==> config.mk <==
export PLATFORM = asap7
export DESIGN_NAME = servo_ramp_scheduler
export DESIGN_NICKNAME = d
export VERILOG_FILES = /design/src/rtl/servo_ramp_scheduler.sv
export SDC_FILE = /design/constraint.sdc
export NUM_CORES = 1
export LEC_CHECK = 0
export BUFFER_PORTS_ARGS = -buffer_cell BUFx2_ASAP7_75t_R
export CORE_MARGIN = 1
export CORE_UTILIZATION = 32
export CORNER = BC
export CTS_BUF_LIST = BUFx16f_ASAP7_75t_R
export CTS_CLUSTER_DIAMETER = 20
export DETAILED_ROUTE_END_ITERATION = 6
export PLACE_DENSITY_LB_ADDON = 0.25
export SETUP_SLACK_MARGIN = 10.0
export SLEW_MARGIN = 10
export SYNTH_ARGS = -nofsm -noshare
export SYNTH_HDL_FRONTEND = slang
export SYNTH_SLANG_ARGS = --single-unit
==> constraint.sdc <==
# times in ps, capacitances in fF
create_clock -name clock -period 780 [get_ports clock]
set_input_delay 117 -clock clock [delete_from_list [all_inputs] [get_ports clock]]
set_output_delay 117 -clock clock [all_outputs]
set_load 0.5 [all_outputs]
==> src/rtl/servo_ramp_scheduler.sv <==
// Frame-synchronous duty ramp scheduler: steps each channel's duty toward its
// target once per PWM frame and emits per-channel latch pulses at frame end.
`timescale 1ns/1ps
module servo_ramp_scheduler #(
    parameter int NCH    = 4,
    parameter int DUTY_W = 8,
    parameter int STEP_W = 4
) (
    input  logic                     clock,
    input  logic                     reset,
    input  logic                     frame_tick,
    input  logic                     wr_en,
    input  logic [$clog2(NCH)-1:0]   wr_ch,
    input  logic [DUTY_W-1:0]        wr_target,
    input  logic [STEP_W-1:0]        wr_step,
    output logic [NCH*DUTY_W-1:0]    duty_out,
    output logic [NCH-1:0]           latch_out,
    output logic [NCH-1:0]           at_target,
    output logic                     busy,
    output logic                     overrun
);
    localparam int CH_W  = $clog2(NCH);
    localparam int EXT_W = DUTY_W + 1;
    localparam logic [CH_W-1:0] LAST_CH = CH_W'(NCH - 1);
    localparam logic [CH_W-1:0] ONE_CH  = CH_W'(1);
    localparam logic [NCH-1:0]  ONE_MASK = {{(NCH-1){1'b0}}, 1'b1};

    typedef enum logic [1:0] {
        ST_IDLE  = 2'd0,
        ST_SCAN  = 2'd1,
        ST_LATCH = 2'd2
    } state_t;

    state_t            state_r, state_s;
    logic [CH_W-1:0]   ch_idx_r, ch_idx_s;
    logic [DUTY_W-1:0] target_r  [NCH];
    logic [STEP_W-1:0] step_r    [NCH];
    logic [DUTY_W-1:0] current_r [NCH];
    logic [NCH-1:0]    changed_r, changed_s;
    logic [NCH-1:0]    latch_r, latch_s;
    logic [NCH-1:0]    at_target_r;
    logic              busy_r;
    logic              overrun_r;
    logic              scan_s;
    logic [DUTY_W-1:0] ramp_s;

    // Extended-width arithmetic keeps current+step and target+step from wrapping.
    function automatic logic [DUTY_W-1:0] ramp_next(
        input logic [DUTY_W-1:0] cur,
        input logic [DUTY_W-1:0] tgt,
        input logic [STEP_W-1:0] stp
    );
        logic [EXT_W-1:0]  cur_e;
        logic [EXT_W-1:0]  tgt_e;
        logic [EXT_W-1:0]  stp_e;
        logic [EXT_W-1:0]  sum_e;
        logic [EXT_W-1:0]  dif_e;
        logic [DUTY_W-1:0] res;
        cur_e = {1'b0, cur};
        tgt_e = {1'b0, tgt};
        stp_e = {{(EXT_W-STEP_W){1'b0}}, stp};
        sum_e = cur_e + stp_e;
        dif_e = cur_e - stp_e;
        if (stp == {STEP_W{1'b0}}) begin
            res = tgt;
        end else if (cur_e < tgt_e) begin
            res = (sum_e >= tgt_e) ? tgt : sum_e[DUTY_W-1:0];
        end else if (cur_e > tgt_e) begin
            res = (cur_e <= (tgt_e + stp_e)) ? tgt : dif_e[DUTY_W-1:0];
        end else begin
            res = cur;
        end
        return res;
    endfunction

    // Next-state, scan index, changed-mask and latch pulse decode.
    always_comb begin
        state_s   = state_r;
        ch_idx_s  = ch_idx_r;
        changed_s = changed_r;
        latch_s   = {NCH{1'b0}};
        scan_s    = 1'b0;
        ramp_s    = ramp_next(current_r[ch_idx_r], target_r[ch_idx_r], step_r[ch_idx_r]);
        case (state_r)
            ST_IDLE: begin
                if (frame_tick) begin
                    state_s  = ST_SCAN;
                    ch_idx_s = {CH_W{1'b0}};
                end else begin
                    state_s  = ST_IDLE;
                end
            end
            ST_SCAN: begin
                scan_s = 1'b1;
                if (ramp_s != current_r[ch_idx_r]) begin
                    changed_s = changed_r | (ONE_MASK << ch_idx_r);
                end else begin
                    changed_s = changed_r;
                end
                if (ch_idx_r == LAST_CH) begin
                    state_s  = ST_LATCH;
                    ch_idx_s = {CH_W{1'b0}};
                    latch_s  = changed_s;
                end else begin
                    ch_idx_s = ch_idx_r + ONE_CH;
                end
            end
            ST_LATCH: begin
                state_s   = ST_IDLE;
                changed_s = {NCH{1'b0}};
            end
            default: begin
                state_s   = ST_IDLE;
                ch_idx_s  = {CH_W{1'b0}};
                changed_s = {NCH{1'b0}};
            end
        endcase
    end

    // Control state, status flags and latch pulse registers.
    always_ff @(posedge clock) begin
        if (reset) begin
            state_r   <= ST_IDLE;
            ch_idx_r  <= {CH_W{1'b0}};
            changed_r <= {NCH{1'b0}};
            latch_r   <= {NCH{1'b0}};
            busy_r    <= 1'b0;
            overrun_r <= 1'b0;
        end else begin
            state_r   <= state_s;
            ch_idx_r  <= ch_idx_s;
            changed_r <= changed_s;
            latch_r   <= latch_s;
            busy_r    <= (state_s != ST_IDLE);
            overrun_r <= overrun_r | (frame_tick & (state_r != ST_IDLE));
        end
    end

    // Per-channel configuration, duty ramp and at-target flags.
    always_ff @(posedge clock) begin
        if (reset) begin
            for (int i = 0; i < NCH; i++) begin
                target_r[i]  <= {DUTY_W{1'b0}};
                step_r[i]    <= {STEP_W{1'b0}};
                current_r[i] <= {DUTY_W{1'b0}};
            end
            at_target_r <= {NCH{1'b1}};
        end else begin
            if (wr_en) begin
                target_r[wr_ch] <= wr_target;
                step_r[wr_ch]   <= wr_step;
            end
            // The scan reads the registered target/step, so a same-cycle write waits a frame.
            if (scan_s) begin
                current_r[ch_idx_r] <= ramp_s;
            end
            for (int i = 0; i < NCH; i++) begin
                at_target_r[i] <= (current_r[i] == target_r[i]);
            end
        end
    end

    for (genvar g = 0; g < NCH; g++) begin : g_duty
        assign duty_out[DUTY_W*g +: DUTY_W] = current_r[g];
    end

    assign latch_out = latch_r;
    assign at_target = at_target_r;
    assign busy      = busy_r;
    assign overrun   = overrun_r;

endmodule

==> run metrics, run 1 <==
Nets=roughly 870; cells after synthesis=814; Yosys cell types=48; DRC viols=0; wl on M2=1210 µm; M3 Wirelength=between 1000 and 1500 µm; Final Critical Period=564 ps; first-pass GRT wire length=4150 µm; total power=768 µW; RSZ-0062 raised after global routing=no; 1st-pass router iterations=4; Synth area leader=DFFHQNx1; Final Hold Viols=0; crit start category=flip-flop; commonest cells after routing, fill and taps aside=DFFHQNx1 (100), INVx1 (93), OA21x2 (68), BUFx2 (59), AO21x1 (50); DRT antenna net count=0; Rel. slew slack=between 30 and 40%; Clk pwr share=30.1%; placed instance area=109 µm²; VDD IR-drop max=2.09 mV; vias in the first global route=between 6k and 7k; status=finished, final reports clean; Hold WC Path Type=reg -> reg; CTS buffer count=9; setup TNS=0 ps; Max Freq=about 1.8 GHz; Reg power frac=28.9%; worst slew pin tran=193 ps; R2R Setup Slk=216 ps; Critical Path AT=594 ps; CTS-repair resized insts=0; TritonCTS Sinks=100; Multi-input gate area=67.3 µm²; M4 WL=between 150 and 200 µm; finished layout cell area=around 110 µm²; final clock skew=~4.7 ps; largest net degree at the start of global routing=54; Post-Synthesis Cell Area=105 µm²; Pwr Density=6720 nW/µm²; CTS Buffer Depth=2; Global Route Usage Sum=8.39%; via count=~7.7k; clock root cell=BUFx16f; Final period util=72.3%; Die ar.=403 µm²; Critical R2R Capture=current_r[2][5]; via density per instance=7.88; Worst Setup EP=current_r[2][5]; Final Max Tran Viols=0; Top Layer Used=M5; clock slew at reported path FFs=about 12 ps; Seq cells post-synth=100; Placeable Area=321 µm²; post-CTS setup buffers=0; Setup crit end kind=flip-flop; combinational share of power=roughly two fifths; Clock Latency Late Sink=just over 40 ps; max_cap viols=0; hold buffer count at CTS=0; reg2reg path depth=16; critical setup path kind=reg -> reg; async set-reset flop share out of synthesis=0%; die height=20.1 µm; P_sw=270 µW; Switching Share=35.1%; Min Hold Slack=38.5 ps; row cnt=66; Area contributors post-synth=DFFHQNx1 (28%), XNOR2x2 (7.2%), OA21x2 (6.6%); io pins=60; overall routed net length=2830 µm; final number of setup-violating endpoints=0; Yosys warning total=1; routed len/inst=2.89 µm; Seq. cell area=29.2 µm²; ratio of cells with drive above 1 in the final layout=41.0%; Die X-Extent=20.1 µm; htree depth=3; global route total overflow=0; worst path required time=between 800 and 900 ps; Post-Syn Nets=839; commonest register cell after synthesis=DFFHQNx1; # diodes=0; most common cell after layout, fill and taps aside=DFFHQNx1; 1st-iter DRT viols=179; port buffer count=59; Leak=0.0758 µW; share of the synthesized area in the top cell type=~28%; internal power=between 400 and 500 µW; fillers=1536; Avg Inst Size Synth=0.129 µm²; area grow syn2layout=9.21%; Initial Util=~33%; crit path max fanout=28; detailed placement HPWL=2240 µm; CTS tree=done; Seq/Total Area, Yosys=27.9%; RePlAce Congestion=0.618
-- synthesized netlist by cell type (2+ instances only) --
library cell / instances
DFFHQNx1: 100
INVx1: 93
OA21x2: 68
AO21x1: 50
AND2x2: 47
OAI21x1: 47
XNOR2x2: 47
NAND2x1: 41
BUFx2: 33
OA211x2: 33
AO211x2: 26
AND4x1: 24
AO32x1: 23
OR3x1: 23
OR2x2: 22
NOR2x1: 20
AO22x1: 15
AND3x1: 13
AO221x1: 9
AOI211x1: 9
AOI21x1: 7
BUFx3: 7
FAx1: 7
AOI221x1: 5
OR4x1: 5
AOI22x1: 4
BUFx6f: 4
XOR2x2: 4
OA31x2: 3
OR5x1: 3
AND2x4: 2
AO31x2: 2
BUFx4f: 2
INVx2: 2
-- worst max-delay path, stage by stage, from the launching register on --
cell and delay, ps:
DFFHQNx1 96, INVx4 59, AO211x2 33, AND2x2 22, INVx1 11, AND2x2 18
FAx1 19, INVx1 19, FAx1 65, OA222x2 40, AOI221x1 15, MAJx2 22
AO21x1 23, AO21x1 28, AO211x2 28, AO21x1 19, AO32x1 21
-- kinds of logic (layout without fill, tap and decap cells) --
family	after synthesis	count (layout)	share of synthesized area, %
adders and majority gates	8	8	1.49
DFF	100	100	27.9
and+or+nand+nor	206	206	18.1
xor gates and xnor gates	51	51	7.81
AOI/OAI and AO/OA	306	306	36.9
buffers and inverters	143	176	7.84
-- worst min-delay path by stage --
stage | to | cells past startpoint | slack, ps | from
after global placement | latch_out[0] | 2 | 40 | changed_r[0]
after CTS | latch_out[2] | 2 | 40 | changed_r[2]
after global routing | latch_out[2] | 2 | 42 | changed_r[2]
after floorplan | latch_out[0] | 2 | 39 | changed_r[0]
final | latch_out[2] | 2 | 39 | changed_r[2]
after detailed placement | latch_out[0] | 2 | 41 | changed_r[0]
-- cell type report --
cell class	instances	share of cell area, %
multi-input combinational	571	58.9
sequential	100	25.5
timing repair buffer	63	4.12
inverter	97	3.83
clock buffer	12	3.37
tap	132	3.37
clock inverter	4	0.931
-- registers in the layout, summed over array words and instances, names as in the netlist, named ones only --
signal and count:
at_target 4, state_r 2, latch_out 4, current_r 32, overrun 1, step_r 16, busy 1, target_r 32
ch_idx_r 2, changed_r 4
-- routing by layer --
metal  vias up  track usage, %
M7           -               0
M6           0               0
M5           0            2.36
M4          69            1.50
M3         403            16.6
M2        4299            20.3
M1        2940               -
-- power groups by stage --
| stage | clock [µW] | sequential (µW) | combinational, µW |
|---|---|---|---|
| after detailed placement | 0 | 228 | 309 |
| after global placement | 0 | 228 | 311 |
| after floorplan | 0 | 225 | 273 |
| after global routing | 239 | 223 | 324 |
| final | 231 | 222 | 314 |
| after CTS | 233 | 223 | 311 |
-- per-stage QoR --
step / setup slack (ps) / util (%) / cells
finish: 216 / 35.6 / 979
detailed placement: 224 / 34.0 / 963
CTS: 221 / 35.6 / 979
global route: 197 / 35.6 / 979
floorplan: 323 / - / 814
global placement: 231 / 34.0 / 963
(Power assumes the default switching activity.)
==> inputs of run 2 (changes only) <==
clock period = 540 ps   (was 780 ps; I/O delays follow)
==> run metrics, run 2 (synthesized netlist as in run 1, its figures left out) <==
finished layout cell area=113 µm² (-1.1%); combinational share of power=43.1% (+2.2 points); M4 WL=180 µm (+1.7%); Die ar.=403 µm² (unchanged); Min Hold Slack=39.8 ps (+1.26 ps); CTS tree=done; Final Util=35.2% (-0.39 points); routed len/inst=2.88 µm (-0.45%); via density per instance=7.95 (+0.88%); Leak=0.0752 µW (-0.74%); final clock skew=6.17 ps (+1.44 ps); vias in the first global route=6833 (+0.63%); fillers=1530 (-0.39%); Placeable Area=321 µm² (unchanged); internal power=671 µW (+35%); crit path max fanout=25 (-11%); Final Hold Viols=0 (unchanged); CTS Buffer Depth=2 (unchanged); hold buffer count at CTS=0 (unchanged); DRT antenna net count=0 (unchanged); CTS buffer count=9 (unchanged); worst slew pin tran=188 ps (-4.71 ps); commonest cells after routing, fill and taps aside=DFFHQNx1 (100), INVx1 (93), OA21x2 (68), BUFx2 (59), AO21x1 (50); Critical Path AT=504 ps (-90 ps); first-pass GRT wire length=4130 µm (-0.31%); Switching Share=36.2% (+1.1 points); via count=7795 (+1.1%); detailed placement HPWL=2260 µm (+0.92%); htree depth=3 (unchanged); Hold WC Path Type=reg -> reg; CTS-repair resized insts=0 (unchanged); worst path required time=565 ps (-244 ps); overall routed net length=2830 µm (-0.25%); Reg power frac=30.5% (+1.6 points); Final period util=88.6% (+16 points); wl on M2=1170 µm (-2.7%); max_cap viols=0 (unchanged); DRC viols=0 (unchanged); placed instance area=110 µm² (+0.24%); Global Route Usage Sum=8.39% (about the same); Setup crit end kind=flip-flop; total power=1050 µW (+37%); VDD IR-drop max=2.49 mV (+19%); biggest registers after layout=current_r (32), target_r (32), step_r (16); io pins=60 (unchanged); post-CTS setup buffers=0 (unchanged); Clk pwr share=26.4% (-3.7 points); row cnt=66 (unchanged); die height=20.1 µm (unchanged); status=finished, final reports clean; 1st-iter DRT viols=160 (-11%); # diodes=0 (unchanged); most common cell after layout, fill and taps aside=DFFHQNx1; Final Max Tran Viols=0 (unchanged); ratio of cells with drive above 1 in the final layout=41.1% (+0.14 points); Final Critical Period=478 ps (-85.8 ps); Die X-Extent=20.1 µm (unchanged); largest net degree at the start of global routing=53 (-1.9%); clock slew at reported path FFs=10 ps (about the same); Rel. slew slack=41.2% (+1.5 points); setup TNS=0 ps (unchanged); 1st-pass router iterations=3 (-1); area grow syn2layout=8.01%; Nets=870 (+0.35%); clock root cell=BUFx16f; crit start category=flip-flop; final number of setup-violating endpoints=0 (unchanged); critical setup path kind=reg -> reg; RePlAce Congestion=0.612 (-0.84%); RSZ-0062 raised after global routing=no; Clock Latency Late Sink=43 ps (about the same); TritonCTS Sinks=100 (unchanged); port buffer count=59 (unchanged); Max Freq=2.09 GHz (+18%); P_sw=381 µW (+41%); Initial Util=32.6% (unchanged); Pwr Density=9300 nW/µm² (+38%); global route total overflow=0 (unchanged); M3 Wirelength=1420 µm (+4.1%)
[run 2: cell count changes in the layout (fill, tap and decap cells not counted), sizes merged]
cell and delta:
CKINVDC -3, INV +5
[run 2: power by group through the flow]
stage	Sequential [µW]	Clock (µW)	Combinational [µW]
after floorplan	325	0	394
after global placement	329	0	448
after detailed placement	329	0	446
after CTS	321	279	448
after global routing	321	288	467
final	321	278	453
[run 2: cell type report]
class / count / area (µm²) / share of cell area [%]
repair buffers: 66 / 4.97 / 4.40
clock inverters: 6 / 0.510 / 0.451
inverters: 97 / 4.37 / 3.87
flip-flops and latches: 100 / 29.2 / 25.8
multi-input cells: 571 / 67.3 / 59.5
clock buffers: 9 / 2.89 / 2.55
well taps: 132 / 3.85 / 3.40
[run 2: path summary, 6_finish.rpt]
check	endpoint	start	slack [ps]	depth (start not counted)
worst max register to register	current_r[2][7]	flip-flop	62	16
worst max-delay path	current_r[2][7]	flip-flop	62	16
worst min register to register	latch_out[0]	changed_r[0]	40	2
worst min-delay path	latch_out[0]	changed_r[0]	40	2
[run 2: worst max-delay path, stage by stage, from the launching register on]
cell and delay, ps:
DFFHQNx1 55, BUFx6f 28, BUFx3 23, NAND2x1 7, OA211x2 29, OR2x2 27
NAND2x1 15, FAx1 20, INVx1 17, FAx1 60, OA22x2 33, AOI22x1 10
AO32x1 23, AO221x1 42, AND4x1 31, AOI211x1 21, OAI21x1 18
[run 2: layer usage]
metal  GRT usage, %  up-vias  part of all wire [%]
M3             17.4      385                    50
M2             19.9     4413                    41
M5             1.58        0                   1.7
M1                -     2943                     -
M4             1.63       54                   6.4
M6                0        0                     0
M7                0        -                     0
[run 2: metrics by stage]
stage                     setup slack, ps  cells
final                                61.5    981
after floorplan                      82.6    814
after global placement               77.2    966
after global routing                 45.8    981
after CTS                            65.2    981
after detailed placement             69.6    966
